### src/rtl/code_lock_pkg.sv
// Shared types and sizing helpers for the keypad code-lock controller.
package code_lock_pkg;

    typedef enum logic [2:0] {
        ST_IDLE,
        ST_ENTRY,
        ST_CHECK,
        ST_OPEN,
        ST_LOCKOUT
    } state_t;

    typedef logic [3:0] digit_t;

    function automatic int cnt_width(input int digits);
        return $clog2(digits + 1);
    endfunction

    function automatic int tmr_width(input int a, input int b);
        int m;
        m = (a > b) ? a : b;
        return (m < 2) ? 1 : $clog2(m);
    endfunction

endpackage

### src/rtl/code_lock_timer.sv
// Loadable down-counter; done is high for the single cycle the count sits at zero.
module code_lock_timer #(
    parameter int WIDTH = 10
) (
    input  logic             clk,
    input  logic             rst,
    input  logic             load,
    input  logic [WIDTH-1:0] load_val,
    output logic             done
);

    logic [WIDTH-1:0] cnt;
    logic             run;

    // NOTE: non-blocking assignments so every register samples pre-edge values.
    always_ff @(posedge clk) begin
        if (rst) begin
            cnt <= '0;
            run <= 1'b0;
        end else if (load) begin
            cnt <= load_val;
            run <= 1'b1;
        end else if (run) begin
            if (cnt == '0) run <= 1'b0;
            else           cnt <= cnt - 1'b1;
        end
    end

    assign done = run && (cnt == '0);

endmodule

### src/rtl/code_lock_ctrl.sv
// Keypad code-lock supervisor: digit entry, code check, auto-relock and failure lockout.
// Optional code programming while open is compiled in with CODE_LOCK_PROG_EN.
module code_lock_ctrl
    import code_lock_pkg::*;
#(
    parameter int          DIGITS       = 4,
    parameter logic [31:0] DEFAULT_CODE = 32'h0000_2327,
    parameter int          MAX_FAIL     = 3,
    parameter int          OPEN_CYC     = 500,
    parameter int          LOCKOUT_CYC  = 1000
) (
    input  logic   i_clk,
    input  logic   i_rst,
    input  digit_t i_code,
    input  logic   i_code_vld,
    input  logic   i_enter,
    input  logic   i_close,
    input  logic   i_prog,
    output logic   o_open,
    output logic   o_fail,
    output logic   o_locked,
    output logic [3:0] o_fail_cnt,
    output logic   o_prog_ack
);

    localparam int ENTRY_W = DIGITS * 4;
    localparam int CNT_W   = cnt_width(DIGITS);
    localparam int TMR_W   = tmr_width(OPEN_CYC, LOCKOUT_CYC);

    localparam logic [CNT_W-1:0]   FULL       = CNT_W'(DIGITS);
    localparam logic [TMR_W-1:0]   OPEN_LOAD  = TMR_W'(OPEN_CYC - 1);
    localparam logic [TMR_W-1:0]   LOCK_LOAD  = TMR_W'(LOCKOUT_CYC - 1);
    localparam logic [3:0]         FAIL_LIMIT = 4'(MAX_FAIL);
    localparam logic [ENTRY_W-1:0] RESET_CODE = DEFAULT_CODE[ENTRY_W-1:0];

    state_t             state, state_nxt;
    logic [ENTRY_W-1:0] entry, entry_shift, code;
    logic [CNT_W-1:0]   count, count_inc;
    logic [3:0]         fail_cnt, fail_next;
    logic               fail_q, match, leave_open;
    logic               tmr_load, tmr_done;
    logic [TMR_W-1:0]   tmr_val;

    // Newest digit lands in the low nibble; the oldest falls off the top.
    assign entry_shift = ENTRY_W'({entry, i_code});
    assign count_inc   = (count == FULL) ? count : count + 1'b1;
    assign match       = (count == FULL) && (entry == code);
    assign fail_next   = fail_cnt + 4'd1;
    assign leave_open  = i_close || tmr_done;

    always_ff @(posedge i_clk) begin
        if (i_rst) state <= ST_IDLE;
        else       state <= state_nxt;
    end

    // NOTE: every output of this block gets a default first, so no path infers a latch.
    always_comb begin
        state_nxt = state;
        o_open    = 1'b0;
        o_locked  = 1'b0;
        tmr_load  = 1'b0;
        tmr_val   = OPEN_LOAD;
        case (state)
            ST_IDLE, ST_ENTRY: begin
                if (i_enter)         state_nxt = ST_CHECK;
                else if (i_code_vld) state_nxt = ST_ENTRY;
            end
            ST_CHECK: begin
                tmr_load = 1'b1;
                if (match) begin
                    state_nxt = ST_OPEN;
                end else begin
                    tmr_val   = LOCK_LOAD;
                    state_nxt = (fail_next == FAIL_LIMIT) ? ST_LOCKOUT : ST_IDLE;
                end
            end
            ST_OPEN: begin
                o_open = 1'b1;
                if (leave_open) state_nxt = ST_IDLE;
            end
            ST_LOCKOUT: begin
                o_locked = 1'b1;
                if (tmr_done) state_nxt = ST_IDLE;
            end
            default: state_nxt = ST_IDLE;
        endcase
    end

    always_ff @(posedge i_clk) begin
        if (i_rst) begin
            entry    <= '0;
            count    <= '0;
            fail_cnt <= 4'd0;
            fail_q   <= 1'b0;
        end else begin
            fail_q <= 1'b0;
            case (state)
                ST_IDLE, ST_ENTRY: begin
                    if (!i_enter && i_code_vld) begin
                        entry <= entry_shift;
                        count <= count_inc;
                    end
                end
                ST_CHECK: begin
                    entry <= '0;
                    count <= '0;
                    if (match) begin
                        fail_cnt <= 4'd0;
                    end else begin
                        fail_cnt <= fail_next;
                        fail_q   <= 1'b1;
                    end
                end
`ifdef CODE_LOCK_PROG_EN
                ST_OPEN: begin
                    if (leave_open || i_prog) begin
                        entry <= '0;
                        count <= '0;
                    end else if (i_code_vld) begin
                        entry <= entry_shift;
                        count <= count_inc;
                    end
                end
`endif
                ST_LOCKOUT: begin
                    if (tmr_done) fail_cnt <= 4'd0;
                end
                default: ;
            endcase
        end
    end

`ifdef CODE_LOCK_PROG_EN
    logic ack_q;

    // NOTE: the code register is reset on purpose so a reset restores DEFAULT_CODE.
    always_ff @(posedge i_clk) begin
        if (i_rst) begin
            code  <= RESET_CODE;
            ack_q <= 1'b0;
        end else begin
            ack_q <= 1'b0;
            if (state == ST_OPEN && i_prog && count == FULL) begin
                code  <= entry;
                ack_q <= 1'b1;
            end
        end
    end

    assign o_prog_ack = ack_q;
`else
    logic unused_prog;

    assign code        = RESET_CODE;
    assign unused_prog = i_prog;
    assign o_prog_ack  = 1'b0;
`endif

    code_lock_timer #(.WIDTH(TMR_W)) u_timer (
        .clk      (i_clk),
        .rst      (i_rst),
        .load     (tmr_load),
        .load_val (tmr_val),
        .done     (tmr_done)
    );

    assign o_fail     = fail_q;
    assign o_fail_cnt = fail_cnt;

endmodule

### config.mk
export PLATFORM = asap7
export DESIGN_NAME = code_lock_ctrl
export DESIGN_NICKNAME = d
export VERILOG_FILES = /design/src/rtl/code_lock_pkg.sv /design/src/rtl/code_lock_timer.sv /design/src/rtl/code_lock_ctrl.sv
export SDC_FILE = /design/constraint.sdc
export NUM_CORES = 1
export LEC_CHECK = 0
export BUFFER_PORTS_ARGS = -buffer_cell BUFx4_ASAP7_75t_R
export CORE_UTILIZATION = 45
export CORNER = BC
export CTS_BUF_LIST = BUFx16f_ASAP7_75t_R
export DETAILED_ROUTE_END_ITERATION = 8
export SKIP_CTS_REPAIR_TIMING = 1
export SYNTH_ARGS = -nofsm -noshare
export SYNTH_HDL_FRONTEND = slang
export SYNTH_HIERARCHICAL = 1
export SYNTH_MINIMUM_KEEP_SIZE = 0
export SYNTH_SLANG_ARGS = --single-unit
### constraint.sdc
# times in ps, capacitances in fF
create_clock -name i_clk -period 260 [get_ports i_clk]
set_input_delay 52 -clock i_clk [delete_from_list [all_inputs] [get_ports i_clk]]
set_output_delay 52 -clock i_clk [all_outputs]
set_load 2 [all_outputs]
## Word level (Yosys, flattened, before mapping)

Index checks and enable logic that the tools add are counted.

- Reductions and logical operators: 17
- Eq/ne operators: 13
- Add/subtract/negate cells: 3
- Bitwise gates (word level): 1
- Multiplexer cells: 27

Operators with widths:

| operator | count |
|---|---|
| $mux W10 | 5 |
| $pmux W16 S2 | 1 |
| $mux W3 | 8 |
| $eq A16 B14 Y1 const B | 1 |
| $mux W16 | 1 |
| $pmux W3 S4 | 1 |
| $logic_not A10 Y1 | 1 |
| $ne A2 B2 Y1 const B | 5 |
| $sub A10 B1 Y10 const B | 1 |
| $mux W4 | 2 |
| $pmux W4 S2 | 1 |
| $mux W1 | 7 |
| $eq A3 B2 Y1 const B | 2 |
| $eq A3 B3 Y1 const B | 2 |
| $pmux W3 S2 | 1 |
| $reduce_and A2 Y1 | 3 |
| $reduce_and A3 Y1 | 2 |
| $reduce_bool A2 Y1 | 3 |
| $add A4 B1 Y4 const B | 1 |
| $eq A4 B2 Y1 const B | 1 |
| $reduce_or A2 Y1 | 2 |
| $add A3 B1 Y3 const B | 1 |
| $eq A3 B1 Y1 const B | 1 |
| $logic_and A1 B1 Y1 | 3 |
| 5 further kinds | 5 |

- Word-level logic and storage cells: 68
- Bits in registers: 38
- Output and inout bits: 8
- Input port bits: 10

## Depth between registers and ports, before layout

Gate-level depths: netlist of the first run.

- Word-level depth: 5
- Mapped depth: 9
- Mapped depth without buffers: 7

## Cells and area by module

Netlist of the first run, hierarchy kept.

Modules (own cells, without submodules):

| module | instances | sequential area each (um^2) | area an instance (um^2) | cells an instance |
|---|---|---|---|---|
| code_lock_ctrl | 1 | 7.873 | 20.951 | 170 |
| code_lock_timer | 1 | 3.208 | 11.343 | 94 |

## Worst setup path before layout of the first run

Ideal clock, no wire load.

- Path kind: flip-flop to flip-flop
- Start: register u_timer.cnt[0]
- End: register fail_cnt[3] (netlist: o_fail_cnt[3])
- Library setup time: 15.4 ps
- Arrival: 223.9 ps
- Data required time: 244.6 ps
- Setup slack: 20.8 ps
- Cell stages (with the launch flop): 9
- Buffers on the path: 1
- Period minus slack after synthesis: 239.2 ps
- Cells stage by stage: DFFHQNx1 > AND4x1 > BUFx6f > AND4x1 > AND2x2 > AND4x1 > OR2x6 > AND5x1 > AO32x1

- Longest elaborated chain between the ends: 4

RTL lines:

| what | line | RTL |
|---|---|---|
| from (decl) | code_lock_timer.sv:12 | `logic [WIDTH-1:0] cnt;` |
| from (signal assigned) | code_lock_timer.sv:21 | `cnt <= load_val;` |
| from (signal assigned) | code_lock_timer.sv:25 | `else cnt <= cnt - 1'b1;` |
| $logic_not A10 Y1 | code_lock_timer.sv:29 | `assign done = run && (cnt == '0);` |
| $logic_and A1 B1 Y1 | code_lock_timer.sv:29 |  |
| via tmr_done | code_lock_ctrl.sv:41 | `logic tmr_load, tmr_done;` |
| $ne A2 B2 Y1 (no source line) | n/a |  |
| $reduce_and A2 Y1 (no source line) | n/a |  |
| to (signal assigned) | code_lock_ctrl.sv:110 | `fail_cnt <= fail_next;` |
| to (decl) | code_lock_ctrl.sv:39 | `logic [3:0] fail_cnt, fail_next;` |

The timed path passes the listed nets, and every way through them passes these cells.
A chain may end at the register's enable or synchronous reset.

## Final worst setup path of the first run

- Start: register u_timer.cnt[2]
- End: register fail_cnt[3] (netlist: o_fail_cnt[3])

The elaborated chain is that of the path after synthesis.

==> flow_metrics.tcl, run 1 <==
set metrics [dict create \
    synth.yosys.seq_area_share_pct 34.3 \
    critical_path.max_stage_delay_ps 46 \
    vias_in_the_first_global_route 2143 \
    route.detailed.wl_per_inst_um 1.63 \
    relSlewSlack_pct 73.7 \
    die_h_um 10.5 \
    gp_routability_congestion 0.551 \
    synth.avg_cell_area_um2 0.122 \
    clock_sinks 38 \
    boundaryPins 18 \
    cts_tree "done" \
    initialDrtViolationCount 87 \
    worst_setup_path_end_kind "flip-flop" \
    synth.top_cells.by_area "DFFHQNx1 (34%), OR3x1 (7.6%), NOR2x1 (5.7%), NAND2x1 (5.4%), AND3x1 (4.1%)" \
    setup-tns-final_ps 0 \
    timing.clock.skew_ps 3.18 \
    pwr-share-comb_pct 23.5 \
    largest_net_degree_at_the_start_of_global_routing 24 \
    final_max_slew_viol_count 0 \
    critPathLaunchType "flip-flop" \
    achievable-frequency_mhz 4340 \
    p_total_w 0.000761 \
    swShare_pct 28.7 \
    fp-row-count 31 \
    cts_root_buffer "BUFx16f" \
    sw_pwr_w 0.000218 \
    worstPathMaxFanout 5 \
    clkLatencyLatePin_ps 33 \
    initial_utilization_pct 45.8 \
    r2r_setup_slack_ps 30 \
    max_cap_violations 0 \
    share_of_cells_above_drive_strength_1_pct 28.2 \
    timing.critical_path.mode_cell "AND4x1" \
    wl_um 568 \
    finalNetCount 296 \
    critPathSlowestCell "DFFHQNx1" \
    area_growth_syn_to_layout_pct 15.2 \
    tritoncts.num_buffers 5 \
    ys_warn_count 33 \
    outcome "completed" \
    synth.distinct_cells 35 \
    placedCellCount 341 \
    timing_worst_setup_path_type "reg2reg" \
    wire_length_of_the_first_global_routing_pass_um 946 \
    clock_power_share_pct 40.9 \
    timing.critical_path.arrival_ps 252 \
    die_width_um 10.5 \
    htreeDepth 2 \
    period_minus_slack_ps 230 \
    setup_repair_after_global_routing_missed_its_margin "false" \
    netlist_area_um2 32.3 \
    tightestPinTransition_ps 84.1 \
    peakVddDrop_uv 6390 \
    synth_top_cell_by_area "DFFHQNx1" \
    top_cells_by_count_synth "DFFHQNx1 (38), INVx1 (30), OR3x1 (28)" \
    antenna_left 0 \
    path_clk_slew_ps 10 \
    finalHoldViolations 0 \
    ctsLongestPathBuffers 2 \
    port_buffers 15 \
    synthDominantCellAreaShare_pct 34.3 \
    route.detailed.vias_per_inst 6.52 \
    cell_internal_pwr_w 0.000543 \
    firstDrtPassIters 4 \
    track_usage_pct 6.59 \
    ys_ff_latch 38 \
    postSynth.topFlopCell "DFFHQNx1" \
    post-route-drc-count 0 \
    place.detailed.hpwl_um 388 \
    whs_ps 37.0 \
    post-route-period-util_pct 88.5 \
    routed-via-count 2277 \
    num_antenna_cells 0 \
    static-leakage-power_nw 23.7 \
    req_time_crit_path_ps 282 \
    grt_overflow_total 0 \
    core_area_um2 70.5 \
    finalCoreUtilization_pct 52.8 \
    synthArstFlopShare_pct 0 \
    syn_inst 264 \
    finalSetupViolations 0 \
    hp-class "in2reg" \
    yosysMostFrequentCell "DFFHQNx1" \
    sequentialPowerShare_pct 35.7 \
    power-per-cell-area_mw_per_mm2 20500 \
    fp.dieArea_um2 110 \
    final_cell_count_no_fill 349 \
    critical_path.cell_chain "AND4x1 > AND4x1 > AND2x2 > AND4x1 > OR2x6 > AND5x1 > AO32x1" \
]
-- state kept, by name, indices dropped and copies added (netlist names) --
name,flops
state,3
u_timer/cnt,10
entry,16
o_fail_cnt,4
o_fail,1
u_timer/run,1
count,3
-- worst paths after layout --
check,end,cells after the start,start
setup reg to reg,o_fail_cnt[3],7,u_timer/cnt[2]
hold reg to reg,o_fail_cnt[0],1,o_fail_cnt[0]
hold / removal,count[0],2,i_rst
setup / recovery,o_fail_cnt[3],7,u_timer/cnt[2]
-- kinds of logic (layout without fill, tap and decap cells) --
| family | count (synthesis) | after routing | share of synthesized area (%) |
|---|---|---|---|
| AND/OR/NAND/NOR | 124 | 124 | 36.7 |
| AO/OA/AOI/OAI | 52 | 52 | 19.3 |
| buffers and inverters | 48 | 65 | 9.35 |
| flip-flops | 38 | 38 | 34.3 |
| other | 2 | 8 | 0.271 |
-- worst max-delay path: cells and delay by family, from the launching register on --
family	cells	cell delay [ps]
DFF	1	46
AOI/OAI and AO/OA	1	19
and+or+nand+nor	6	154
-- per-stage QoR --
stage | setup slack [ps] | cell area (um^2)
6_report | 29.8 | 37.2
4_1_cts | 30.9 | 37.2
5_1_grt | 25.0 | 37.2
2_1_floorplan | 20.8 | 32.6
3_5_place_dp | 28.1 | 35.2
3_3_place_gp | 28.7 | 35.2
-- power by group through the flow --
| stage | Sequential [W] | Clock [W] | Combinational [W] |
|---|---|---|---|
| 2_1_floorplan | 0.000277 | 0 | 0.000155 |
| 3_3_place_gp | 0.000277 | 0 | 0.000178 |
| 3_5_place_dp | 0.000277 | 0 | 0.000178 |
| 4_1_cts | 0.000272 | 0.000314 | 0.000179 |
| 5_1_grt | 0.000273 | 0.000322 | 0.000186 |
| 6_report | 0.000271 | 0.000311 | 0.000179 |
-- cells in the final DEF (no fill, tap or decap), drive strengths merged, types with 11 or more instances in the layout --
master   n
DFFHQN  38
AOI21   11
OA211   11
INV     35
AND3    15
OR3     28
AND2    14
NAND2   20
NOR2    22
BUF     30
-- cell type report --
| cell class | instances | area, um^2 |
|---|---|---|
| fill | 375 | 33.3 |
| tap | 62 | 1.81 |
| multi-input combinational | 176 | 18.1 |
| sequential | 38 | 11.1 |
| timing repair buffer | 24 | 2.32 |
| tie | 8 | 0.350 |
| inverter | 33 | 1.49 |
| clock inverter | 2 | 0.117 |
| clock buffer | 6 | 1.92 |
-- per-layer routing --
| metal | global-route usage (%) | wire, um | vias up |
|---|---|---|---|
| M7 | 0 | 0 | - |
| M6 | 0 | 0 | 0 |
| M5 | 1.76 | 13 | 0 |
| M4 | 2.28 | 33 | 16 |
| M3 | 12.8 | 276 | 80 |
| M2 | 15.2 | 245 | 1228 |
| M1 | - | - | 953 |
(Power assumes the default switching activity.)
==> run 2: changes to the inputs <==
--- a/config.mk
+++ b/config.mk
@@ -6,10 +6,13 @@
 export NUM_CORES = 1
 export LEC_CHECK = 0
 export BUFFER_PORTS_ARGS = -buffer_cell BUFx4_ASAP7_75t_R
-export CORE_UTILIZATION = 45
+export CELL_PAD_IN_SITES_DETAIL_PLACEMENT = 1
+export CELL_PAD_IN_SITES_GLOBAL_PLACEMENT = 2
+export CORE_UTILIZATION = 39
 export CORNER = BC
 export CTS_BUF_LIST = BUFx16f_ASAP7_75t_R
 export DETAILED_ROUTE_END_ITERATION = 8
+export PLACE_DENSITY = 0.78
 export SKIP_CTS_REPAIR_TIMING = 1
 export SYNTH_ARGS = -nofsm -noshare
 export SYNTH_HDL_FRONTEND = slang
==> flow_metrics.tcl, run 2 (synthesis results as in run 1) <==
set metrics [dict create \
    cell_internal_pwr_w 0.000513 \
    peakVddDrop_uv 6650 \
    req_time_crit_path_ps 282 \
    route.detailed.vias_per_inst 6.54 \
    place.detailed.hpwl_um 430 \
    num-fill-cells 552 \
    setup_ws_ps 29.3 \
    timing.critical_path.arrival_ps 253 \
    path_clk_slew_ps 9 \
    power-per-cell-area_mw_per_mm2 19800 \
    multi_input_area_um2 18.1 \
    finalNetCount 296 \
    gp_routability_congestion 0.529 \
    final_common_cell "DFFHQNx1" \
    tightestPinTransition_ps 85.3 \
    achievable-frequency_mhz 4330 \
    r2r_setup_slack_ps 29 \
    firstDrtPassIters 3 \
    worstPathMaxFanout 5 \
    grt_overflow_total 0 \
    cts_tree "done" \
    relSlewSlack_pct 73.4 \
    fp.dieArea_um2 123 \
    sequentialPowerShare_pct 36.9 \
    sw_pwr_w 0.000223 \
    timing.clock.skew_ps 2.60 \
    initialDrtViolationCount 79 \
    final_max_slew_viol_count 0 \
    worst_r2r_startpoint "u_timer/cnt[2]" \
    timing.critical_path.mode_cell "AND4x1" \
    initial_utilization_pct 40.0 \
    critical_path.max_stage_delay_ps 47 \
    clock_sinks 38 \
    pwr-share-comb_pct 24.3 \
    max_cap_violations 0 \
    wl_um 605 \
    globalRoutem3Util_pct 13.0 \
    grtUsagem2_pct 14.2 \
    track_usage_pct 6.30 \
    route.detailed.wl_per_inst_um 1.71 \
    cp-endpoint "o_fail_cnt[3]" \
    period_minus_slack_ps 231 \
    outcome "completed" \
    fp-row-count 33 \
    pre_cts_ws_ps 26.9 \
    share_of_cells_above_drive_strength_1_pct 28.2 \
    worstRegToRegCells 7 \
    area_growth_syn_to_layout_pct 14.9 \
    clock_power_share_pct 38.9 \
    static-leakage-power_nw 23.5 \
    p_total_w 0.000736 \
    num_antenna_cells 0 \
    seq_area_um2 11.1 \
    registers.top_by_ff_count "entry" \
    critical_path.cell_chain "AND4x1 > AND4x1 > AND2x2 > AND4x1 > OR2x6 > AND5x1 > AO32x1" \
    boundaryPins 18 \
    largest_register_ffs 16 \
    post-route-drc-count 0 \
    post-route-period-util_pct 88.7 \
    swShare_pct 30.3 \
    port_buffers 15 \
    timing.critical_path.from "u_timer/cnt[2]" \
    tritoncts.num_buffers 5 \
    setup_repair_after_global_routing_missed_its_margin "false" \
    cts_root_buffer "BUFx16f" \
    critPathLaunchType "flip-flop" \
    die_h_um 11.1 \
    setup-tns-final_ps 0 \
    finalSetupViolations 0 \
    antenna_left 0 \
    ctsLongestPathBuffers 2 \
    worst_setup_path_end_kind "flip-flop" \
    largest_net_degree_at_the_start_of_global_routing 24 \
    clkLatencyLatePin_ps 33 \
    commonest_cells_after_routing_fill_and_taps_aside "DFFHQNx1 (38), INVx1 (30), OR3x1 (28)" \
    timing_worst_setup_path_type "reg2reg" \
    wire_length_of_the_first_global_routing_pass_mm 1.02 \
    hp-class "in2reg" \
    routed-via-count 2309 \
    htreeDepth 2 \
    busiest_layer "M2" \
    die_width_um 11.1 \
    critPathSlowestCell "DFFHQNx1" \
    vias_in_the_first_global_route 2275 \
    dpl_cell_area_um2 35.3 \
    m4_usage_pct 1.71 \
    core_area_um2 80.8 \
    regToRegEndpoint "o_fail_cnt[3]" \
    finalHoldViolations 0 \
    finalInstanceArea_um2 37.1 \
]
run 2: how the worst min path moves through the flow:
| stage | startpoint | to | slack [ps] | cells after the start |
|---|---|---|---|---|
| global placement | o_fail_cnt[0] | o_fail_cnt[0] | 47 | 1 |
| floorplan | o_fail_cnt[0] | o_fail_cnt[0] | 43 | 1 |
| CTS | i_rst | count[0] | 36 | 2 |
| global route | i_rst | count[0] | 37 | 2 |
| detailed placement | o_fail_cnt[0] | o_fail_cnt[0] | 47 | 1 |
| finish | i_rst | count[0] | 36 | 2 |
run 2: power groups by stage:
stage | combinational (W) | clock, W | sequential (W)
final | 0.000179 | 0.000286 | 0.000272
after global routing | 0.000188 | 0.000294 | 0.000273
after CTS | 0.000180 | 0.000288 | 0.000272
after detailed placement | 0.000179 | 0 | 0.000277
after global placement | 0.000179 | 0 | 0.000277
after floorplan | 0.000155 | 0 | 0.000277
run 2: area by class of cell:
| class | count | area share, % |
|---|---|---|
| clock buffer | 5 | 4.32 |
| clock inverter | 3 | 0.668 |
| inverter | 33 | 4.01 |
| multi-input combinational | 176 | 48.8 |
| sequential | 38 | 29.9 |
| tap | 66 | 5.18 |
| tie | 8 | 0.943 |
| timing repair buffer | 24 | 6.25 |
run 2: critical path: cells and delay by family, from the launching register on:
family             cells  cell delay (ps)
and+or+nand+nor        6              154
DFF                    1               47
AOI/OAI and AO/OA      1               19
run 2: metrics by stage:
| step | utilization [%] | hold slack (ps) | cells |
|---|---|---|---|
| after detailed placement | 43.6 | 46.8 | 345 |
| final | 45.9 | 36.3 | 353 |
| after CTS | 45.9 | 35.6 | 353 |
| after global placement | 43.6 | 46.9 | 345 |
| after global routing | 45.9 | 37.4 | 353 |
| after floorplan | - | 43.4 | 270 |
run 2: layer usage:
metal  routed length, um  part of all wire, %  vias up
M7                     0                    0        -
M6                     0                    0        0
M5                    12                  2.0        0
M4                    19                  3.1       17
M3                   302                   50       44
M2                   270                   45     1295
M1                     -                    -      953
==> run 3: changes to the inputs <==
--- a/config.mk
+++ b/config.mk
@@ -13,6 +13,7 @@
 export CTS_BUF_LIST = BUFx16f_ASAP7_75t_R
 export DETAILED_ROUTE_END_ITERATION = 8
 export PLACE_DENSITY = 0.78
+export SETUP_SLACK_MARGIN = 40.0
 export SKIP_CTS_REPAIR_TIMING = 1
 export SYNTH_ARGS = -nofsm -noshare
 export SYNTH_HDL_FRONTEND = slang
==> flow_metrics.tcl, run 3 (synthesis results as in run 1) <==
set metrics [dict create \
    outcome "completed" \
    post-route-drc-count 0 \
    track_usage_pct 6.23 \
    gp_routability_congestion 0.504 \
    cts_tree "done" \
    cts_root_buffer "BUFx16f" \
    post-route-period-util_pct 85.2 \
    tightestPinTransition_ps 84.0 \
    critical_path.cell_chain "AND4x1 > AND4x1 > AND2x2 > AND4x1 > OR2x6 > AND5x2 > AO32x1" \
    final_max_slew_viol_count 0 \
    relSlewSlack_pct 73.8 \
    largest_net_degree_at_the_start_of_global_routing 25 \
    max_cap_violations 0 \
    dpl_cell_area_um2 35.2 \
    route.detailed.wl_per_inst_um 1.72 \
    setup_repair_after_global_routing_missed_its_margin "true" \
    p_total_w 0.000763 \
    setup-tns-final_ps 0 \
    initialDrtViolationCount 44 \
    worst_setup_path_end_kind "flip-flop" \
    finalHoldViolations 0 \
    die_h_um 11.1 \
    fp.dieArea_um2 123 \
    regToRegEndpoint "o_fail_cnt[3]" \
    r2r_setup_slack_ps 39 \
    timing.critical_path.from "u_timer/cnt[1]" \
    wire_length_of_the_first_global_routing_pass_um 995 \
    registers.top_by_ff_count "entry" \
    boundaryPins 18 \
    power-per-cell-area_mw_per_mm2 20300 \
    tritoncts.num_buffers 5 \
    route.detailed.vias_per_inst 6.52 \
    share_of_cells_above_drive_strength_1_pct 28.8 \
    port_buffers 15 \
    routed-via-count 2307 \
    grt_overflow_total 0 \
    finalSetupViolations 0 \
    largest_register_ffs 16 \
    timing.critical_path.mode_cell "AND4x1" \
    htreeDepth 2 \
    req_time_crit_path_ps 282 \
    critPathLaunchType "flip-flop" \
    clkLatencyLatePin_ps 35 \
    num_antenna_cells 0 \
    commonest_cells_after_routing_fill_and_taps_aside "DFFHQNx1 (38), INVx1 (30), OR3x1 (28)" \
    timing.clock.skew_ps 4.69 \
    worstPathMaxFanout 4 \
    die_width_um 11.1 \
    achievable-frequency_mhz 4510 \
    area_growth_syn_to_layout_pct 16.3 \
    wl_um 609 \
    firstDrtPassIters 4 \
    critical_path.max_stage_delay_ps 46 \
    critPathSlowestCell "DFFHQNx1" \
    hold_end "count[0]" \
    hold_path.startpoint "i_rst" \
    core_area_um2 80.8 \
    timing.critical_path.arrival_ps 244 \
    finalCoreUtilization_pct 46.5 \
    timing_worst_setup_path_type "reg2reg" \
    peakVddDrop_uv 4340 \
    static-leakage-power_nw 23.8 \
    period_minus_slack_ps 221 \
    worst_r2r_startpoint "u_timer/cnt[1]" \
    worstRegToRegCells 7 \
    hp-class "in2reg" \
    hold_path_depth 2 \
    final_common_cell "DFFHQNx1" \
    fp-row-count 33 \
    ctsLongestPathBuffers 2 \
    initial_utilization_pct 40.0 \
    clock_sinks 38 \
    place.detailed.hpwl_um 431 \
    path_clk_slew_ps 8 \
    antenna_left 0 \
    finalInstanceArea_um2 37.6 \
    finalNetCount 297 \
    vias_in_the_first_global_route 2253 \
]
[run 3: changes by cell type in the layout (fill, tap and decap cells not counted)]
cell,previous run,this run
BUFx16f,5,6
BUFx3,9,10
AND5x2,1,2
INVx3,2,0
INVx2,3,5
INVx5,1,0
AND5x1,3,2
[run 3: report_power, final]
part	internal (W)	switching (W)	total, W
clock network	0.000212	0.0000999	0.000312
registers	0.000252	0.0000203	0.000272
logic	0.0000804	0.0000994	0.000180
[run 3: how the worst max path moves through the flow]
stage                     slack, ps  cells after the start            end
after floorplan                  27                      8  o_fail_cnt[3]
final                            39                      7  o_fail_cnt[3]
after global placement           33                      7  o_fail_cnt[3]
after CTS                        35                      7  o_fail_cnt[3]
after detailed placement         32                      7  o_fail_cnt[3]
after global routing             35                      7  o_fail_cnt[3]
[run 3: stage by stage]
stage / cells / hold WS [ps] / worst slack [ps]
after detailed placement: 344 / 45.7 / 31.6
after global placement: 344 / 45.8 / 32.7
final: 354 / 36.0 / 38.5
after floorplan: 270 / 43.4 / 27.2
after global routing: 354 / 37.5 / 34.9
after CTS: 352 / 35.8 / 34.8
[run 3: layer usage]
metal	share of wire, %	global-route usage (%)	wire [um]
M4	3.6	1.74	22
M5	3.0	1.95	18
M6	0	0	0
M2	44	14.0	266
M7	0	0	0
M3	50	12.6	302
[run 3: worst max-delay path: cells and delay by family, from the launching register on]
kind,cells,cell delay (ps)
AOI/OAI and AO/OA,1,18
and+or+nand+nor,6,146
DFF,1,46
[run 3: cell type report]
| type | count | area [um^2] |
|---|---|---|
| clock buffers | 6 | 1.92 |
| repair buffers | 25 | 2.41 |
| well taps | 66 | 1.92 |
| clock inverters | 2 | 0.117 |
| multi-input cells | 176 | 18.3 |
| tie cells | 8 | 0.350 |
| flip-flops and latches | 38 | 11.1 |
| fillers | 550 | 43.3 |
| inverters | 33 | 1.49 |
